[src/rtl/full_adder_pkg.sv]
// full_adder_pkg: shared constants and result type for the full_adder slice.
//   FA_MAX_WIDTH  - widest legal operand width
//   fa_result_t   - {carry, sum} result at the widest width; instances that
//                   need an exact-width result declare their own copy sized
//                   by a local WIDTH-derived localparam.
package full_adder_pkg;

  localparam int FA_MAX_WIDTH = 64;

  typedef struct packed {
    logic                    carry;
    logic [FA_MAX_WIDTH-1:0] sum;
  } fa_result_t;

endpackage

[src/rtl/fa_cell.sv]
// fa_cell: combinational one-bit full adder.
//   a, b  - operand bits
//   cin   - carry in
//   s     - sum bit
//   cout  - carry out (majority of a, b, cin)
module fa_cell (
  input  logic a,
  input  logic b,
  input  logic cin,
  output logic s,
  output logic cout
);

  assign s    = a ^ b ^ cin;
  assign cout = (a & b) | (a & cin) | (b & cin);

endmodule

[src/rtl/full_adder.sv]
// full_adder: ripple-carry adder built from fa_cell, optionally registered.
//   clk, rst_n          - clock / async active-low reset (unused if REGISTERED=0)
//   in_valid            - operands valid this cycle
//   augend, addend      - WIDTH-bit unsigned operands
//   carry_in            - carry into bit 0
//   sum, carry_out      - {carry_out, sum} = augend + addend + carry_in
//   out_valid           - sum/carry_out valid
// REGISTERED=1: 1-cycle latency, results only update on in_valid, outputs
// hold otherwise. REGISTERED=0: fully combinational, out_valid = in_valid.
module full_adder
  import full_adder_pkg::*;
#(
  parameter int WIDTH      = 1,
  parameter bit REGISTERED = 1'b1
) (
  input  logic             clk,
  input  logic             rst_n,
  input  logic             in_valid,
  input  logic [WIDTH-1:0] augend,
  input  logic [WIDTH-1:0] addend,
  input  logic             carry_in,
  output logic [WIDTH-1:0] sum,
  output logic             carry_out,
  output logic             out_valid
);

  localparam int RES_W = WIDTH + 1;

  typedef struct packed {
    logic             carry;
    logic [WIDTH-1:0] sum;
  } res_t;

  if (WIDTH < 1 || WIDTH > FA_MAX_WIDTH) begin : g_bad_width
    $error("full_adder: WIDTH out of range 1..FA_MAX_WIDTH");
  end

  // Ripple chain: c[i] feeds bit i, c[WIDTH] is the final carry.
  logic [WIDTH:0]   c;
  logic [WIDTH-1:0] s;

  assign c[0] = carry_in;

  for (genvar i = 0; i < WIDTH; i++) begin : g_cell
    fa_cell u_cell (
      .a    (augend[i]),
      .b    (addend[i]),
      .cin  (c[i]),
      .s    (s[i]),
      .cout (c[i+1])
    );
  end

  res_t res_c;
  assign res_c = '{carry: c[WIDTH], sum: s};

  if (REGISTERED) begin : g_reg
    res_t res_q;
    logic vld_q;

    // Result register only loads on valid so outputs hold across bubbles;
    // valid register follows in_valid every cycle.
    always_ff @(posedge clk or negedge rst_n) begin
      if (!rst_n) begin
        res_q <= '0;
        vld_q <= 1'b0;
      end else begin
        vld_q <= in_valid;
        if (in_valid) res_q <= res_c;
      end
    end

    assign sum       = res_q.sum;
    assign carry_out = res_q.carry;
    assign out_valid = vld_q;
  end else begin : g_comb
    // clk/rst_n have no function in the combinational build.
    logic unused_clk_rst;
    assign unused_clk_rst = clk ^ rst_n;

    assign sum       = res_c.sum;
    assign carry_out = res_c.carry;
    assign out_valid = in_valid;
  end

  // RES_W documents the exact result width carried by res_t.
  if ($bits(res_t) != RES_W) begin : g_bad_res
    $error("full_adder: result width mismatch");
  end

endmodule

[config.mk]
export PLATFORM = ihp-sg13g2
export DESIGN_NAME = full_adder
export DESIGN_NICKNAME = d
export VERILOG_FILES = /design/src/rtl/full_adder_pkg.sv /design/src/rtl/fa_cell.sv /design/src/rtl/full_adder.sv
export SDC_FILE = /design/constraint.sdc
export NUM_CORES = 1
export LEC_CHECK = 0
export BUFFER_PORTS_ARGS = -buffer_cell sg13g2_buf_2
export CORE_AREA = 18 18 81 84
export CTS_BUF_LIST = sg13g2_buf_8
export DETAILED_ROUTE_END_ITERATION = 10
export DIE_AREA = 0 0 99 102
export PLACE_DENSITY = 0.3
export SYNTH_ARGS = -nofsm -noshare
export SYNTH_HDL_FRONTEND = slang
export SYNTH_HIERARCHICAL = 1
export SYNTH_SLANG_ARGS = --single-unit
export TNS_END_PERCENT = 20
[constraint.sdc]
create_clock -name clk -period 0.8 [get_ports clk]
set_input_delay 0 -clock clk [delete_from_list [all_inputs] [get_ports clk]]
set_output_delay 0 -clock clk [all_outputs]
set_load 0.05 [all_outputs]
# Word-level counts from Yosys, hierarchy flattened
# Index checks and enable logic that the tools add are counted.
# totals
ff_bits	3
in_bits	6
# op_classes
bitwise_logic	7
# op_table
cell	n
1-bit AND	3
1-bit bitwise OR	2
1-bit XOR	2

# Depth between registers and ports, before layout
# depth
ltp_word	3
depth_mapped	3
mapped_depth_nobuf	3

# Cells and area by module
# The synthesis kept the hierarchy.
# modules_own_cells
mod	n_inst	cells_per_inst	area_per_inst_um2	seq_area_each_um2
full_adder	1	5	183.3	147.0
fa_cell	1	5	52.6	0.0

# Least setup slack after synthesis
# OpenSTA, ideal clock, no wires.
# synth_path
path_kind	flip-flop to flip-flop
start	register, netlist name carry_out
end	register g_reg.res_q (netlist bit carry_out)
t_arrival_ns	0.442
required_ns	0.682
slack_ns	0.239
path_stages_with_launch	2
path_buffers	0
period_less_slack_ns	0.561
cell_sequence	dfrbpq_1 > mux2_1
# synth_rtl
item	line_no	source
end signal, assigned	full_adder.sv:69	if (in_valid) res_q <= res_c;
end, declared	full_adder.sv:58	res_t res_q;

# Worst setup path in the final report
# layout_path
start	input port in_valid
end	register g_reg.res_q (netlist bit sum)
# layout_rtl
item	line_no	source
start, declared	full_adder.sv:18	input logic in_valid,
# No word-level cell between the ends.

==> impl_metrics.toml <==
[outcome]
status = "completed"

[timing]
finalSetupTns_ns = 0
rsz0062_at_grt = "false"
clock.fmax_ghz = 1.69
timing.hold.ws_ns = 0.0702
fin_crit_ns = 0.591
hold_viol_final = 0
drv_fanout = 0
fin_skew_ns = 0
period_share = 0.739
maxSlewViolCount = 0
fin_ws_ns = 0.209
worstMarginPinSlew_ns = 0.117
slew_headroom = 0.953
setup_viol = 0

[drt]
wirelength_um = 627
postRouteAntennaNets = 0
first_pass_iters = 2
wl_metal3_um = 458
wl_per_cell_um = 27.3
drc = 0
wl_metal2_um = 169
route.vias.total = 106
via_per_inst = 4.61
dr_wl_metal4_um = 0
first_iter_violations = 14

[power]
power_leakage_nw = 226
power_w = 0.000659
peakVddDrop_mv = 5.09
seqPwrFrac = 0.346
pwr-share-clk = 0.530
power_switching_w = 0.000126
powerDensity_nw_per_um2 = 1640
power.share.switching = 0.191
combPwrFrac = 0.123
p_int_w = 0.000533

[setup_path]
rr_worst_depth = 1
cp.arrival_ns = 0.59
critPathKind = "input port to register"
critPathMaxFanout = 3
cp-end-kind = "register"
ff2ff_setup_slack_ns = 0.39
cpMaxStageDelayCell = "dlygate4sd3_1"
cp.required_ns = 0.80
critPathLaunchType = "input port"
slowest_delay_ns = 0.34
cp_num_buf_inv = 2
cp_top_family = "buffers and inverters"
r2r_end = "sum$_DFFE_PN0P_"
crit_chain = "dlygate4sd3_1, buf_2, mux2_1"
r2r_start = "sum$_DFFE_PN0P_"

[global_routing]
gr-total-overflow = 0
grt_start_max_net_pins = 4
antenna_found_initial = 0
grt_pass1_wl_um = 921
grtUsageTotal = 0.0110
grt_pass1_vias = 132

[cts]
postCtsSetupBuffers = 0
clock-sinks = 3
cts_buffers = 3
path_clk_slew_ns = 0.02
clk_latency_ns = 0.12
cts_tree = "built"
cts-root-buf = "buf_8"
ctsLongestPathBuffers = 2
htree_levels = 1

[placement]
placed_area_sq_um = 308
port_buffers = 8
globalplace.congestion = 0.470
pre_cts_ws_ns = 0.285

[run]
drv_cap = 0

[die]
die_area_sq_um = 10100
nWellTaps = 0
num_io_pins = 9
die_w_um = 99
die_h_um = 102
initial_utilization = 0.0588
coreArea_sq_um = 4010
rows = 17

[synthesis]
synth_comb_area_leader = "multiplexers"
synth_cell_types = 5
seq_area_frac_synth = 0.623
synthMuxAreaShare = 0.154
synth-xor-area-share = 0.123
syn_nets = 16
yosysWarnings = 4
post_synth_and_or_nand_nor_area_fraction = 0.0615
synth-compound-area-share = 0.0385
avgSynthCellArea_sq_um = 23.6
postSynthCellCount = 10
netlist_area_sq_um = 236
synth_seq_cells = 3

[layout]
fin_nets = 30
drive_gt1_frac = 0.478
fillers = 311
area_growth_pct = 70.0
n_antenna_cell = 0
finish.instance_area_sq_um = 401

[hold_path]
worstHoldPathType = "input port to async pin"
[power groups by stage]
stage	Clock (W)	Sequential, W	Combinational (W)
2_1_floorplan	0	0.000259	0.0000175
6_report	0.000349	0.000228	0.0000813
3_3_place_gp	0	0.000230	0.0000789
3_5_place_dp	0	0.000229	0.0000792
4_1_cts	0.000356	0.000228	0.0000822
5_1_grt	0.000369	0.000230	0.0000882
[layout make-up]
type | instances | area, sq um | share of cell area
Sequential cell | 3 | 147 | 0.367
Multi-Input combinational cell | 7 | 88.9 | 0.222
Timing Repair Buffer | 9 | 88.9 | 0.222
Clock buffer | 3 | 70.8 | 0.176
Clock inverter | 1 | 5.44 | 0.0136
[cell usage after synthesis, drive strengths merged]
master	count	area (sq um)
dfrbpq	3	147
nor2	2	14.5
a21oi	1	9.07
mux2	2	36.3
xnor2	2	29.0
[cell families after synthesis]
kind of cell | Yosys count
mux | 2
flops | 3
xor+xnor | 2
simple gates | 2
compound gates | 1
[cells in the final DEF, fill, tap and decap left out, drive strengths merged]
| cell | n |
|---|---|
| nor2 | 2 |
| dfrbpq | 3 |
| dlygate4sd3 | 1 |
| inv | 1 |
| buf | 11 |
| xnor2 | 2 |
| a21oi | 1 |
| mux2 | 2 |
[worst max path at each step]
stage	start	to	depth (start not counted)
detailed placement	addend	sum$_DFFE_PN0P_	4
global placement	addend	sum$_DFFE_PN0P_	4
CTS	in_valid	sum$_DFFE_PN0P_	3
floorplan	carry_out$_DFFE_PN0P_	carry_out$_DFFE_PN0P_	1
finish	in_valid	sum$_DFFE_PN0P_	3
global route	in_valid	sum$_DFFE_PN0P_	3
[metal layers]
metal / global-route usage / part of all wire / vias up
Metal1: - / - / 62
Metal2: 0.0188 / 0.27 / 44
Metal3: 0.0242 / 0.73 / 0
Metal4: 0 / 0 / 0
Metal5: 0 / 0 / -
[sequential cells by signal, indices dropped and copies added, names as in the netlist]
register,flops
carry_out,1
out_valid,1
sum,1
[per-stage QoR]
stage / util / instances
CTS: 0.100 / 23
global placement: 0.0769 / 18
global route: 0.100 / 23
detailed placement: 0.0769 / 18
floorplan: - / 10
finish: 0.100 / 23
[repair_timing]
item	4_1_cts	5_1_grt
gates resized for setup	0	0
endpoints found under the hold margin	1	0
hold buffers	1	0
Power figures use the tool's default switching activity.
